--- config.mk ---
export PLATFORM = ihp-sg13g2
export DESIGN_NAME = instr_fetch_unit
export DESIGN_NICKNAME = d
export VERILOG_FILES = /design/src/rtl/mips_pkg.sv /design/src/rtl/fetch_timer.sv /design/src/rtl/instr_fetch_unit.sv
export SDC_FILE = /design/constraint.sdc
export NUM_CORES = 1
export LEC_CHECK = 0
export ABC_AREA = 1
export BUFFER_PORTS_ARGS = -buffer_cell sg13g2_buf_2
export CAP_MARGIN = 20
export CORE_ASPECT_RATIO = 1.2
export CORE_MARGIN = 20
export CORE_UTILIZATION = 40
export DETAILED_ROUTE_END_ITERATION = 10
export GPL_TIMING_DRIVEN = 0
export HOLD_SLACK_MARGIN = 0.12
export PLACE_DENSITY_LB_ADDON = 0.05
export SETUP_SLACK_MARGIN = 0.3
export SLEW_MARGIN = 20
export SYNTH_ARGS = -nofsm -noshare
export SYNTH_HDL_FRONTEND = slang
export SYNTH_HIERARCHICAL = 1
export SYNTH_SLANG_ARGS = --single-unit
--- constraint.sdc ---
create_clock -name clock -period 1.1 [get_ports clock]
set_input_delay 0.055 -clock clock [delete_from_list [all_inputs] [get_ports clock]]
set_output_delay 0.055 -clock clock [all_outputs]
set_load 0.05 [all_outputs]
--- src/rtl/mips_pkg.sv ---
// mips_pkg: definitions shared by the instruction fetch unit and its timer.
//   WORD_W        instruction / address width
//   ALIGN_MASK    low address bits that must be zero for a word fetch
//   TIMER_W       width of the memory-wait timer
//   fetch_state_e fetch FSM state encoding
//   is_misaligned word-alignment test on the low address bits
package mips_pkg;

    localparam int         WORD_W     = 32;
    localparam logic [1:0] ALIGN_MASK = 2'b11;
    localparam int         TIMER_W    = 8;

    typedef enum logic [2:0] {
        ST_IDLE  = 3'd0,
        ST_BUSY  = 3'd1,
        ST_VALID = 3'd2,
        ST_DRAIN = 3'd3,
        ST_ERR   = 3'd4
    } fetch_state_e;

    function automatic logic is_misaligned(input logic [1:0] addr_lsb);
        return (addr_lsb & ALIGN_MASK) != 2'b00;
    endfunction

endpackage

--- src/rtl/fetch_timer.sv ---
// fetch_timer: saturating wait counter for memory requests.
//   clk_i      clock, rising edge
//   rst_ni     asynchronous active-low reset
//   clr_i      synchronous clear (wins over enable)
//   en_i       count one more cycle
//   expired_o  high while the count equals TIMEOUT-1, i.e. on the last
//              allowed wait cycle
module fetch_timer
    import mips_pkg::*;
#(
    parameter int TIMEOUT = 255
) (
    input  logic clk_i,
    input  logic rst_ni,
    input  logic clr_i,
    input  logic en_i,
    output logic expired_o
);

    localparam logic [TIMER_W-1:0] LIMIT   = TIMER_W'(TIMEOUT - 1);
    localparam logic [TIMER_W-1:0] SAT_MAX = '1;

    logic [TIMER_W-1:0] count_q;
    logic [TIMER_W-1:0] count_d;

    always_comb begin
        count_d = count_q;
        if (clr_i) begin
            count_d = '0;
        end else if (en_i && (count_q != SAT_MAX)) begin
            count_d = count_q + TIMER_W'(1);
        end
    end

    always_ff @(posedge clk_i or negedge rst_ni) begin
        if (!rst_ni) begin
            count_q <= '0;
        end else begin
            count_q <= count_d;
        end
    end

    assign expired_o = (count_q == LIMIT);

endmodule

--- src/rtl/instr_fetch_unit.sv ---
// instr_fetch_unit: takes the PC address, reads the instruction memory with
// a req/ack handshake and hands the instruction to decode (valid/ready).
//   clock, reset      rising-edge clock, asynchronous active-low reset
//   pc, pc_valid      fetch request from the PC register
//   flush             redirect: abandon the current fetch
//   pc_stall          PC must hold (address not accepted this cycle)
//   mem_req/mem_addr  memory read request, held until mem_ack
//   mem_ack/mem_rdata one-cycle read completion with data
//   instr/instr_pc    fetched instruction and its address
//   instr_valid/ready handshake to decode
//   fetch_err         misaligned address or memory timeout, held until flush
module instr_fetch_unit
    import mips_pkg::*;
#(
    parameter int TIMEOUT = 255
) (
    input  logic              clock,
    input  logic              reset,
    input  logic [WORD_W-1:0] pc,
    input  logic              pc_valid,
    input  logic              flush,
    output logic              pc_stall,
    output logic              mem_req,
    output logic [WORD_W-1:0] mem_addr,
    input  logic              mem_ack,
    input  logic [WORD_W-1:0] mem_rdata,
    output logic [WORD_W-1:0] instr,
    output logic [WORD_W-1:0] instr_pc,
    output logic              instr_valid,
    input  logic              instr_ready,
    output logic              fetch_err
);

    fetch_state_e      state_q;
    logic              mem_req_q;
    logic [WORD_W-1:0] mem_addr_q;
    logic [WORD_W-1:0] instr_q;
    logic [WORD_W-1:0] instr_pc_q;
    logic              instr_valid_q;
    logic              fetch_err_q;

    logic accept_ok;
    logic enter_drain;
    logic timer_clr;
    logic timer_en;
    logic timer_expired;

    // Timer restarts on every entry to BUSY or DRAIN, so a drain gets its
    // own full TIMEOUT window.
    assign accept_ok   = (state_q == ST_IDLE) && pc_valid && !flush
                         && !is_misaligned(pc[1:0]);
    assign enter_drain = (state_q == ST_BUSY) && flush && !mem_ack;
    assign timer_clr   = accept_ok || enter_drain;
    assign timer_en    = ((state_q == ST_BUSY) || (state_q == ST_DRAIN)) && !mem_ack;

    fetch_timer #(
        .TIMEOUT (TIMEOUT)
    ) u_timer (
        .clk_i     (clock),
        .rst_ni    (reset),
        .clr_i     (timer_clr),
        .en_i      (timer_en),
        .expired_o (timer_expired)
    );

    always_ff @(posedge clock or negedge reset) begin
        if (!reset) begin
            state_q       <= ST_IDLE;
            mem_req_q     <= 1'b0;
            mem_addr_q    <= '0;
            instr_q       <= '0;
            instr_pc_q    <= '0;
            instr_valid_q <= 1'b0;
            fetch_err_q   <= 1'b0;
        end else begin
            unique case (state_q)
                ST_IDLE: begin
                    if (pc_valid && !flush) begin
                        if (is_misaligned(pc[1:0])) begin
                            state_q     <= ST_ERR;
                            fetch_err_q <= 1'b1;
                        end else begin
                            state_q    <= ST_BUSY;
                            mem_req_q  <= 1'b1;
                            mem_addr_q <= pc;
                        end
                    end
                end
                ST_BUSY: begin
                    if (mem_ack) begin
                        mem_req_q <= 1'b0;
                        // An ack coinciding with flush completes the read
                        // but its data belongs to the abandoned path.
                        if (flush) begin
                            state_q <= ST_IDLE;
                        end else begin
                            state_q       <= ST_VALID;
                            instr_q       <= mem_rdata;
                            instr_pc_q    <= mem_addr_q;
                            instr_valid_q <= 1'b1;
                        end
                    end else if (flush) begin
                        // Request stays up at the same address until the
                        // memory answers; the answer is then thrown away.
                        state_q <= ST_DRAIN;
                    end else if (timer_expired) begin
                        state_q     <= ST_ERR;
                        mem_req_q   <= 1'b0;
                        fetch_err_q <= 1'b1;
                    end
                end
                ST_VALID: begin
                    if (flush || instr_ready) begin
                        state_q       <= ST_IDLE;
                        instr_valid_q <= 1'b0;
                    end
                end
                ST_DRAIN: begin
                    if (mem_ack || timer_expired) begin
                        state_q   <= ST_IDLE;
                        mem_req_q <= 1'b0;
                    end
                end
                ST_ERR: begin
                    if (flush) begin
                        state_q     <= ST_IDLE;
                        fetch_err_q <= 1'b0;
                    end
                end
                default: begin
                    state_q       <= ST_IDLE;
                    mem_req_q     <= 1'b0;
                    instr_valid_q <= 1'b0;
                    fetch_err_q   <= 1'b0;
                end
            endcase
        end
    end

    assign pc_stall    = (state_q != ST_IDLE);
    assign mem_req     = mem_req_q;
    assign mem_addr    = mem_addr_q;
    assign instr       = instr_q;
    assign instr_pc    = instr_pc_q;
    assign instr_valid = instr_valid_q;
    assign fetch_err   = fetch_err_q;

endmodule

Word-level counts from Yosys, hierarchy flattened
Index checks and enable logic that the tools add are counted.

Add/sub/neg operators: 1. Eq/ne operators: 19. Multiplexer cells: 30. Bitwise logic cells: 5. Reductions and logical operators: 28.

Operators with widths (number): $mux W3 (8); $mux W8 (2); $mux W1 (15); $pmux W3 S5 (1); $ne A2 B2 Y1 const B (7); $add A8 B1 Y8 const B (1); $eq A8 B8 Y1 const B (1); $logic_and A1 B1 Y1 (8); $ne A8 B8 Y1 const B (1); $pmux W1 S4 (2); $reduce_and A7 Y1 (1); $eq A3 B2 Y1 const B (2); $ne A2 B1 Y1 const B (3); $ne A3 B3 Y1 const B (2); $reduce_and A3 Y1 (2); $reduce_and A6 Y1 (1); $not A1 Y1 (5); $reduce_and A5 Y1 (1); $logic_or A1 B1 Y1 (4); $ne A4 B4 Y1 const B (1); $reduce_and A4 Y1 (1); $reduce_bool A2 Y1 (2); $reduce_or A2 Y1 (2); $eq A3 B1 Y1 const B (1); other kinds (7) (9).

Bits in registers: 110. Input port bits: 70. Output and inout bits: 100. Logic and storage cells: 91.

Longest topological paths before layout
Gate-level depths: netlist of run 1.

Depth after elaboration: 6. Mapped depth: 11.

By module
The synthesis of run 1 kept the hierarchy.

By module, submodules not included: instr_fetch_unit (times used 1, cells each 308, area each 7448.1 µm², seq. area each 4996.9 µm²); fetch_timer (times used 1, cells each 59, area each 805.6 µm², seq. area each 391.9 µm²).

Least setup slack after synthesis of run 1
OpenSTA, ideal clock, no wires.

Path type: register to register. From: register state_q[1]. To: register state_q[1]. Arrival: 0.921 ns. Path slack: 0.062 ns. Stages on the path, launching flop included: 8. Period minus slack after synthesis: 1.038 ns. Cells stage by stage: dfrbpq_1 nor2_1 nand2_1 nor2_1 nor2_1 nand3_1 nand2_1 nand2_1.

Cells in the longest elaborated chain, start to end: 3.

RTL lines: start: declaration (line instr_fetch_unit.sv:34) `fetch_state_e state_q;`; start signal: assignment (line instr_fetch_unit.sv:68) `state_q <= ST_IDLE;`; start signal: assignment (line instr_fetch_unit.sv:80) `state_q <= ST_ERR;`; start signal: assignment (line instr_fetch_unit.sv:83) `state_q <= ST_BUSY;`; $eq A3 B1 Y1 (tied with other cells) (line instr_fetch_unit.sv:76) `unique case (state_q)`; $ne A4 B4 Y1 (no source line) (tied with other cells); $reduce_and A5 Y1 (no source line).

Parallel ways exist; a longest one is shown, timed or not. A chain may end at the register's enable or synchronous reset.

Worst setup path in the final report of run 1
From: register state_q[0]. To: register instr_pc_q[0], in the netlist instr_pc[0].

Cells in the longest elaborated chain, start to end: 2.

RTL lines: $eq A3 B1 Y1 (line instr_fetch_unit.sv:76); $reduce_and A3 Y1 (no source line); end signal: assignment (line instr_fetch_unit.sv:99) `instr_pc_q <= mem_addr_q;`; end: declaration (line instr_fetch_unit.sv:38) `logic [WORD_W-1:0] instr_pc_q;`.

No other way between the ends.

==> results of run 1 <==
==> cell usage in the layout (no fill, tap or decap), drive strengths merged <==
master / n
mux2: 72
nor3: 5
nand2b: 5
inv: 33
buf: 292
nand2: 42
nand3: 15
a21oi: 16
nor2: 34
o21ai: 16
nand4: 2
dfrbpq: 110
dlygate4sd3: 63
nor2b: 4
nand3b: 1
==> per-layer routing <==
metal	routed length [um]	share of wire (%)	vias to the layer above
Metal1	-	-	1988
Metal2	11880	56	1788
Metal3	8932	42	46
Metal4	218	1.0	0
Metal5	0	0	-
==> per-stage QoR <==
stage	setup slack, ps	power (W)	area [um2]	util (%)	TNS (ps)
2_1_floorplan	189.6	0.01232	8379	-	0
3_3_place_gp	-587.9	0.01422	9912	50.21	-59000
3_5_place_dp	-460.7	0.01428	10140	51.35	-13330
4_1_cts	23.95	0.01829	13480	68.28	0
5_1_grt	-57.81	0.01899	13740	69.60	-1099
6_report	8.884	0.01832	13740	69.60	0
==> cells in the mapped netlist <==
cell type  count
dfrbpq_1     110
mux2_1        72
nand2_1       41
nor2_1        33
inv_1         29
o21ai_1       16
a21oi_1       15
nand3_1       15
buf_4          9
nand2b_1       5
nor2b_1        4
buf_8          3
nor3_1         3
buf_2          2
inv_2          2
nand4_1        2
nor3_2         2
a21oi_2        1
nand2_2        1
nand3b_1       1
nor2_2         1
==> kinds of logic (layout without fill, tap and decap cells) <==
group | count (synthesis) | count (layout)
flip-flops | 110 | 110
buffers and inverters | 45 | 388
AND/OR/NAND/NOR | 108 | 108
AO/OA/AOI/OAI | 32 | 32
multiplexers | 72 | 72
==> report_power, final <==
| group | internal (W) | total (W) | switching, W |
|---|---|---|---|
| Combinational | 0.00221 | 0.00635 | 0.00413 |
| Sequential | 0.00786 | 0.00850 | 0.000640 |
| Clock | 0.00231 | 0.00347 | 0.00116 |
| Total | 0.0124 | 0.0183 | 0.00593 |
==> registers in the layout (all words and copies together) (netlist names) <==
| signal | flops |
|---|---|
| fetch_err | 1 |
| instr_valid | 1 |
| state_q | 3 |
| instr | 32 |
| u_timer/count_q | 8 |
| mem_addr | 32 |
| instr_pc | 32 |
| mem_req | 1 |
==> what timing repair did <==
| action | CTS | global route |
|---|---|---|
| pin swaps | 20 | 15 |
| endpoints found under the setup margin | 139 | 133 |
| setup buffers | 42 | 6 |
| hold endpoints to repair | 66 | 2 |
| resized for setup | 120 | 29 |
==> worst min-delay path by stage <==
stage	slack, ps	cells past startpoint	end
floorplan	150	0	fetch_err
global placement	230	3	mem_addr[23]
detailed placement	230	3	mem_addr[23]
CTS	50	4	state_q[1]
global route	70	4	state_q[1]
finish	70	4	state_q[1]
==> area by class of cell <==
class / count / share of cell area (%)
Inverter: 31 / 1.505
Timing Repair Buffer: 311 / 29.34
Clock inverter: 2 / 0.07923
Buffer: 14 / 4.146
Sequential cell: 110 / 39.27
Clock buffer: 30 / 6.140
Multi-Input combinational cell: 212 / 19.52
==> worst min-delay path, stage by stage <==
cell	delay [ps]
buf_2	90
nor3_2	70
nor2b_1	60
nand2_1	50
==> results.md, run 1 <==
* Placer congestion estimate at 0.5420
* Post-DRT Antenna Nets at 0
* CTS tree: done
* Complex-gate fraction of the synthesized area at 3.583%
* GR peak layer: Metal2
* Worst Setup SP: state_q[0]
* Leading cell types by total area after synthesis: dfrbpq_1 65%, mux2_1 16%, nand2_1 3.6%
* Flops & latches, synth at 110
* CTS root buffer: buf_8
* Post-CTS Hold Fix Bufs at 63
* Chip width at 171.1 um
* Placement row count at 40
* Final clock period utilization by the worst path at 99.19%
* Critical R2R Capture: instr_pc[0]
* Crit-path most repeated cell: buf_16
* Via density per instance at 5.383
* Post-synth top area share at 65.29%
* Min Hold Slack at 70.55 ps
* Number of inserted diodes at 0
* Count of non-filler cells in the finished layout at 710
* Well tap count at 0
* Clk Latency, worst-skew pair at 300 ps
* Worst Reg-to-Reg Cells at 9
* CP Capture Type: flop
* Total Die Area at 33770 um2
* Sequential standard cell area at 5396 um2
* Kind of cell adding the most delay to the critical path: buffers and inverters
* Violations in the final reports: fanout limit
* Final Hold Violating Endpoints at 0
* Main combinational cell family by area after synthesis: multiplexers
* GR Layer Usage Metal3 at 12.50%
* Parity-gate share of the synthesized area counting xor and xnor cells at 0%
* CP bufs+invs at 6
* Number of instances in the synthesized netlist at 367
* CP max-delay cell: dfrbpq_2
* Vias in the first global route at 4169
* WP depth at 9
* Synth Area per Inst at 22.49 um2
* Longest individual stage delay on the worst path at 210 ps
* Post-CTS clock slew at the launch and capture registers of the worst setup and hold paths at 30 ps
* Total I/O pin count at 170
* Ys Warns at 4
* Element type at the critical path start: flop
* Share of synthesized cell area in and, or, nand and nor gates at 10.55%
* Reg-to-Reg Start: state_q[0]
* Layout Skew at 3.886 ps
* Sequence of cells on the critical path: inv_4 -> nor2_2 -> nand3_1 -> buf_8 -> buf_16 -> buf_16 -> buf_16 -> buf_16 -> o21ai_1
* Max-fanout violation count at 1
* Pleak at 526.3 nW
* Post-synth cell types at 21
* Placed Cells at 567
* Number of iterations in the first detailed-routing pass at 4
* Critical path type: reg2reg
* Total Wirelength at 21.03 mm
* Layout Area Growth over Synthesis at 66.48%
* Number of DRC violations after detailed-routing iteration 0 at 178
* Number of buffers inserted by port buffering at 169
* Data required time at the worst endpoint at 1260 ps
* Hold path startpoint: mem_ack
* Filler cell count in the final layout at 849
* Routed wire per std cell at 29.61 um
* Cell accounting for the most synthesized area: dfrbpq_1
* Maximum achievable frequency at 916.5 MHz
* Status: complete, but fails checks
* Effective utilization at floorplan at 41.81%
* Hold Path Class: in2reg
* Max-slew violations at 0
* Wire length of the first global-routing pass at 31.08 mm
* Metal2 capacity usage during global routing at 21.78%
* Y dimension of the die at 197.4 um
* Post-synthesis cell area at 8254 um2
* Post-DP HPWL at 14.73 mm
* Pin count of the biggest net entering global routing at 17
* H-tree depth at 4
* Relative max-transition margin at 90.40%
* Number of buffers inserted during clock tree synthesis at 17
* Number of antenna violations at the first check in global routing at 0
* Seq/Total Area, Yosys at 65.29%
* Multi-input logic area at 2682 um2
* Unrepaired setup endpoints after global routing: true
* Max cap viols at 0
* Post-route minimum period at 1091 ps
* Worst-path maximum fanout at 8
* Endpoint of the worst setup timing path: instr_pc[0]
* Fraction of layout cells with a size suffix above 1 at 43.66%
* Number of nets produced by synthesis at 437
* Actual slew at the worst max-slew pin at 240.7 ps
* CTS Buffer Depth at 2
* Area inside the core boundary at 19740 um2
* Number of setup violations in the final report at 0
* GRT Total Usage at 8.343%
* Total Nets Final at 767
* Total vias in the final route at 3822
* Total gr overflow at 0
* Share of synthesized area spent on multiplexers at 15.83%
* Number of remaining DRC errors at 0
* Peak VDD IR at 8.743 mV
* Pwr/cell area at 1333 nW/um2
* Metal4 GRT Util at 0.07998%
* Data arrival, critical path at 1250 ps
* Setup slack of the most critical reg-to-reg path at 9 ps
* Clock sink total at 110
Power figures use the tool's default switching activity.
==> inputs of run 2 (changes only) <==
--- a/config.mk
+++ b/config.mk
@@ -5,7 +5,6 @@
 export SDC_FILE = /design/constraint.sdc
 export NUM_CORES = 1
 export LEC_CHECK = 0
-export ABC_AREA = 1
 export BUFFER_PORTS_ARGS = -buffer_cell sg13g2_buf_2
 export CAP_MARGIN = 20
 export CORE_ASPECT_RATIO = 1.2
==> run 2 against run 1 <==
Clock skew up 3.6 ps; the flow finishes with violations (fanout limit, setup timing); setup slack worse by 130 ps; clock power about the same; sequential share of layout area up 2.0 points; synthesized area down 1.9%; non-clock buffer count up 3; largest cell class unchanged; die area down 1.5%; hold slack better by 54 ps; combinational power down 45%.
==> results.md, run 2 <==
* Cell accounting for the most synthesized area: dfrbpq_1
* Data required time at the worst endpoint at 1280 ps
* Clock sink total at 110
* Max-slew violations at 0
* Critical R2R Capture: u_timer/count_q[6]
* Number of nets produced by synthesis at 370
* Well tap count at 0
* Total routed wire length on the Metal2 layer at 10.77 mm
* Metal3 wirelength from detailed routing at 8.884 mm
* Leading cell types in the layout, fill and taps excluded: 180 x buf_2, 102 x dfrbpq_1, 95 x mux2_1
* CTS root buffer: buf_8
* CTS tree: done
* Element type at the critical path start: flop
* CTS Buffer Depth at 2
* Post-route minimum period at 1222 ps
* Least setup slack across all paths after layout at -121.5 ps
* Number of inserted diodes at 0
* Post-DP HPWL at 13.71 mm
* Total I/O pin count at 170
* Placer congestion estimate at 0.5489
* Number of setup violations in the final report at 96
* Number of antenna violations at the first check in global routing at 0
* Wire length of the first global-routing pass at 29.51 mm
* Effective utilization at floorplan at 41.33%
* Total internal power at 0.01032 W
* Flops & latches, synth at 110
* CP Capture Type: flop
* Number of buffers inserted during clock tree synthesis at 17
* Total Wirelength at 19.94 mm
* Longest individual stage delay on the worst path at 180 ps
* Vias in the first global route at 3826
* Hold Path Class: in2reg
* Placed Cells at 499
* Y dimension of the die at 195.9 um
* Via density per instance at 5.461
* Total Metal4 wirelength after detailed routing at 283 um
* Setup slack of the most critical reg-to-reg path at -120 ps
* Number of buffers inserted by port buffering at 168
* GRT Total Usage at 8.095%
* Final clock period utilization by the worst path at 111.0%
* Worst Reg-to-Reg Cells at 11
* Proportion of total power due to net switching at 26.58%
* Ys Warns at 4
* Area inside the core boundary at 19600 um2
* Final Util at 66.79%
* Layout Skew at 7.454 ps
* Post-CTS clock slew at the launch and capture registers of the worst setup and hold paths at 30 ps
* Total vias in the final route at 3517
* Clk Latency, worst-skew pair at 300 ps
* Worst Setup SP: state_q[1]
* Peak VDD IR at 18.54 mV
* Post-DRT Antenna Nets at 0
* Total Nets Final at 702
* Reg-to-Reg Start: state_q[1]
* Status: complete, but fails checks
* Total Die Area at 33280 um2
* Max-fanout violation count at 1
* Synth Area per Inst at 27.00 um2
* Routed wire per std cell at 30.96 um
* CP max-delay cell: dfrbpq_2
* Endpoint of the worst setup timing path: u_timer/count_q[6]
* Post-synthesis cell area at 8099 um2
* Most frequent cell after synthesis: dfrbpq_1
* H-tree depth at 4
* Top cells by count, synth: 110 x dfrbpq_1, 95 x mux2_1, 11 x a21oi_1, 11 x o21ai_1, 8 x nor2_1
* Critical path type: reg2reg
* Relative max-transition margin at 90.02%
* Post-layout total power at 0.01406 W
* Post-place setup slack at -694.4 ps
* Commonest non-fill, non-tap cell in the layout: buf_2
* Leading cell types by total area after synthesis: dfrbpq_1 67%, mux2_1 21%, buf_8 1.5%
* Number of instances in the synthesized netlist at 300
* Actual slew at the worst max-slew pin at 250.3 ps
* Fraction of layout cells with a size suffix above 1 at 40.53%
* Pin count of the biggest net entering global routing at 17
* Crit-path most repeated cell: buf_8
* Psw at 0.003737 W
* Unrepaired setup endpoints after global routing: true
* Layout Area Growth over Synthesis at 61.58%
* Relative contribution of the clock network to total power at 24.5%
* Count of non-filler cells in the finished layout at 644
* Total gr overflow at 0
* Placement row count at 40
* Violations in the final reports: fanout limit, setup timing
* Number of remaining DRC errors at 0
* Sequence of cells on the critical path: buf_8 -> buf_8 -> nor2_2 -> nand4_1 -> buf_4 -> buf_8 -> buf_16 -> o21ai_1 -> buf_2 -> a21oi_2 -> mux2_1
* Filler cell count in the final layout at 865
* Post-synth cell types at 26
* Maximum achievable frequency at 818.7 MHz
* Pleak at 551.2 nW
* Min Hold Slack at 124.6 ps
* Combinational share of power at 24.7%
* Final Hold Violating Endpoints at 0
* Worst-path maximum fanout at 3
* Chip width at 169.9 um
* Number of iterations in the first detailed-routing pass at 4
* Max cap viols at 0
* Synth Flop Type: dfrbpq_1
* Sequential share of power at 50.8%
* Pwr/cell area at 1074 nW/um2
* Number of DRC violations after detailed-routing iteration 0 at 146
* Post-synth top area share at 66.53%
* Data arrival, critical path at 1400 ps
* Seq/Total Area, Yosys at 66.53%
==> run 2: worst min path at each step <==
| stage | start | endpoint | slack (ps) | cells past startpoint |
|---|---|---|---|---|
| 2_1_floorplan | reset | fetch_err | 150 | 0 |
| 3_3_place_gp | mem_rdata[2] | instr[2] | 250 | 2 |
| 3_5_place_dp | pc[15] | mem_addr[15] | 250 | 2 |
| 4_1_cts | mem_ack | u_timer/count_q[0] | 110 | 5 |
| 5_1_grt | mem_ack | u_timer/count_q[0] | 120 | 5 |
| 6_report | mem_ack | u_timer/count_q[0] | 120 | 5 |
==> run 2: power by group through the flow <==
stage	clock, W	combinational, W	sequential, W
floorplan	0	0.000567	0.00868
global placement	0	0.00320	0.00716
detailed placement	0	0.00322	0.00718
CTS	0.00351	0.00348	0.00713
global route	0.00365	0.00365	0.00722
finish	0.00345	0.00347	0.00714
==> run 2: metal layers <==
metal	global-route usage (%)	vias up	part of all wire [%]
Metal1	-	1843	-
Metal2	20.77	1625	54
Metal3	12.50	49	45
Metal4	0	0	1.4
Metal5	0	-	0
==> run 2: stage by stage <==
| step | area (um2) | TNS, ps |
|---|---|---|
| floorplan | 8168 | 0 |
| global placement | 9693 | -59120 |
| detailed placement | 9918 | -38680 |
| CTS | 12950 | -5241 |
| global route | 13090 | -11790 |
| finish | 13090 | -6058 |
==> run 2: cell type report <==
cell class,instances,area [um2],share of cell area (%)
Inverter,7,41.73,0.3189
Timing Repair Buffer,313,3897,29.78
Clock buffer,29,836.4,6.391
Buffer,15,417.3,3.189
Multi-Input combinational cell,168,2480,18.95
Sequential cell,110,5403,41.29
Clock inverter,2,10.89,0.08318
==> run 2: timing repair <==
action	in CTS	in global routing
setup endpoints to repair	127	124
gates resized for setup	86	15
pin swaps	11	6
setup buffers	37	8
hold buffers	69	0
hold endpoints to repair	67	0
==> run 2: logic make-up after synthesis <==
logic type / Yosys count / synth area share [%]
and+or+nand+nor: 49 / 5.959
muxes: 95 / 21.28
AOI/OAI and AO/OA: 24 / 2.777
DFF: 110 / 66.53
buffers and inverters: 22 / 3.450
==> run 2: worst max-delay path, delay by kind of cell, from the launching register on <==
family | cells | cell delay [ps]
AOI/OAI and AO/OA | 2 | 80
and+or+nand+nor | 2 | 170
muxes | 1 | 110
DFF | 1 | 180
buffers and inverters | 6 | 550
==> inputs of run 3 (changes only) <==
--- a/config.mk
+++ b/config.mk
@@ -5,7 +5,7 @@
 export SDC_FILE = /design/constraint.sdc
 export NUM_CORES = 1
 export LEC_CHECK = 0
-export BUFFER_PORTS_ARGS = -buffer_cell sg13g2_buf_2
+export BUFFER_PORTS_ARGS = -buffer_cell sg13g2_buf_4
 export CAP_MARGIN = 20
 export CORE_ASPECT_RATIO = 1.2
 export CORE_MARGIN = 20
==> run 3 against run 2 <==
The run still ends with fanout limit, setup timing unresolved; clock-buffer cell count increased by 1; power up 4.1%; setup slack got worse by 35 ps; die area is the same; fmax decreased by 2.8%; via count grew 3.2%; hold slack improved by 22 ps.
==> results.md, run 3 (same netlist as run 2, synthesis figures left out) <==
* Number of inserted diodes at 0
* Clk Latency, worst-skew pair at 300 ps
* Post-CTS clock slew at the launch and capture registers of the worst setup and hold paths at 30 ps
* CP Capture Type: flop
* Least setup slack across all paths after layout at -156.1 ps
* Commonest non-fill, non-tap cell in the layout: buf_4
* Chip width at 169.9 um
* Total I/O pin count at 170
* Critical path type: reg2reg
* Effective utilization at floorplan at 41.33%
* Placement row count at 40
* Element type at the critical path start: flop
* Number of iterations in the first detailed-routing pass at 4
* Number of setup violations in the final report at 101
* Wire length of the first global-routing pass at 30.33 mm
* Layout Area Growth over Synthesis at 81.21%
* Max cap viols at 0
* Post-route minimum period at 1256 ps
* Total Wirelength at 20.64 mm
* Status: complete, but fails checks
* Final Instance Area at 14680 um2
* Standard cell area after detailed placement at 10820 um2
* Well tap count at 0
* Number of buffers inserted during clock tree synthesis at 17
* Vias in the first global route at 3993
* Final Hold Violating Endpoints at 0
* Post-DRT Antenna Nets at 0
* Number of antenna violations at the first check in global routing at 0
* Total gr overflow at 0
* Violations in the final reports: fanout limit, setup timing
* Filler cell count in the final layout at 710
* Worst-path maximum fanout at 7
* Post-DP HPWL at 14.08 mm
* Actual slew at the worst max-slew pin at 253.0 ps
* Maximum achievable frequency at 796.1 MHz
* Worst Setup SP: state_q[1]
* Max-fanout violation count at 1
* Count of non-filler cells in the finished layout at 674
* Reg-to-Reg Start: state_q[1]
* Via density per instance at 5.384
* Number of buffers inserted by port buffering at 168
* Layout Skew at 11.62 ps
* Min Hold Slack at 146.7 ps
* Data required time at the worst endpoint at 1290 ps
* Post-CTS Hold Fix Bufs at 71
* CTS root buffer: buf_8
* Fraction of layout cells with a size suffix above 1 at 39.76%
* CTS Buffer Depth at 2
* Pwr/cell area at 997.0 nW/um2
* Pin count of the biggest net entering global routing at 17
* Hold path startpoint: mem_ack
* Leading cell types in the layout, fill and taps excluded: 169 x buf_4, 102 x dfrbpq_1, 95 x mux2_1
* Total vias in the final route at 3629
* Total Metal4 wirelength after detailed routing at 210 um
* Y dimension of the die at 195.9 um
* Relative max-transition margin at 89.91%
* Data arrival, critical path at 1450 ps
* Number of remaining DRC errors at 0
* Area inside the core boundary at 19600 um2
* Total Nets Final at 731
* Max-slew violations at 0
* H-tree depth at 4
* Routed wire per std cell at 30.62 um
* Placed Cells at 498
* Hold Path Class: in2reg
* Number of DRC violations after detailed-routing iteration 0 at 141
* Total routed wire length on the Metal2 layer at 11.25 mm
* GRT Total Usage at 8.345%
* Metal3 wirelength from detailed routing at 9.173 mm
* Peak VDD IR at 16.18 mV
* Total Die Area at 33280 um2
* CTS tree: done
* Clock sink total at 110
* Unrepaired setup endpoints after global routing: true
* Placer congestion estimate at 0.5598
* Final clock period utilization by the worst path at 114.2%
* Pleak at 501.1 nW
run 3: changes by cell type in the layout (fill, tap and decap cells not counted), sizes merged:
cell | before | now
buf | 288 | 316
dlygate4sd3 | 69 | 71
run 3: timing repair:
action,CTS,global route
pin swaps,15,5
setup buffers,62,11
gates resized for setup,105,24
hold endpoints to repair,71,1
setup endpoints to repair,119,111
run 3: path summary, 6_finish.rpt:
path	end	slack, ps	cells after the start
setup / recovery	u_timer/count_q[6]	-160	11
hold / removal	state_q[0]	150	4
setup reg to reg	u_timer/count_q[6]	-160	11
hold reg to reg	mem_addr[0]	290	1
max in group asynchronous	mem_addr[15]	420	5
min in group asynchronous	mem_addr[5]	290	3
run 3: per-stage QoR:
step	total power, W	setup WS, ps	utilization [%]	setup TNS [ps]
after global placement	0.01085	-177.0	54.13	-1630
after CTS	0.01469	-127.9	73.19	-5511
after floorplan	0.009244	16.71	-	0
final	0.01463	-156.1	74.90	-10330
after global routing	0.01507	-220.3	74.90	-15170
after detailed placement	0.01090	-682.7	55.24	-39000
run 3: report_power, final:
group / total [W] / switching (W) / internal [W]
sequential: 0.00718 / 0.000422 / 0.00675
combinational: 0.00399 / 0.00224 / 0.00175
clock: 0.00347 / 0.00115 / 0.00232
run 3: final cells by class:
| type | instances | area [um2] | share of cell area, % |
|---|---|---|---|
| sequential | 110 | 5403 | 36.82 |
| timing repair buffer | 342 | 5372 | 36.61 |
| multi-input combinational | 168 | 2495 | 17.00 |
| clock buffer | 30 | 843.7 | 5.749 |
| buffer | 15 | 504.4 | 3.437 |
| inverter | 7 | 47.17 | 0.3214 |
| clock inverter | 2 | 10.89 | 0.07417 |
run 3: worst max-delay path, cell delays in order, from the launching register on:
cell and delay [ps]:
dfrbpq_2 180, buf_8 80, buf_1 70, nor2_2 70, nand4_1 110, buf_4 120
buf_8 80, buf_16 70, o21ai_1 50, buf_4 170, nor2b_1 40, mux2_1 100
run 3: per-layer routing:
layer	global-route usage [%]	share of wire [%]
Metal4	0	1.0
Metal2	21.45	55
Metal5	0	0
Metal3	12.86	44
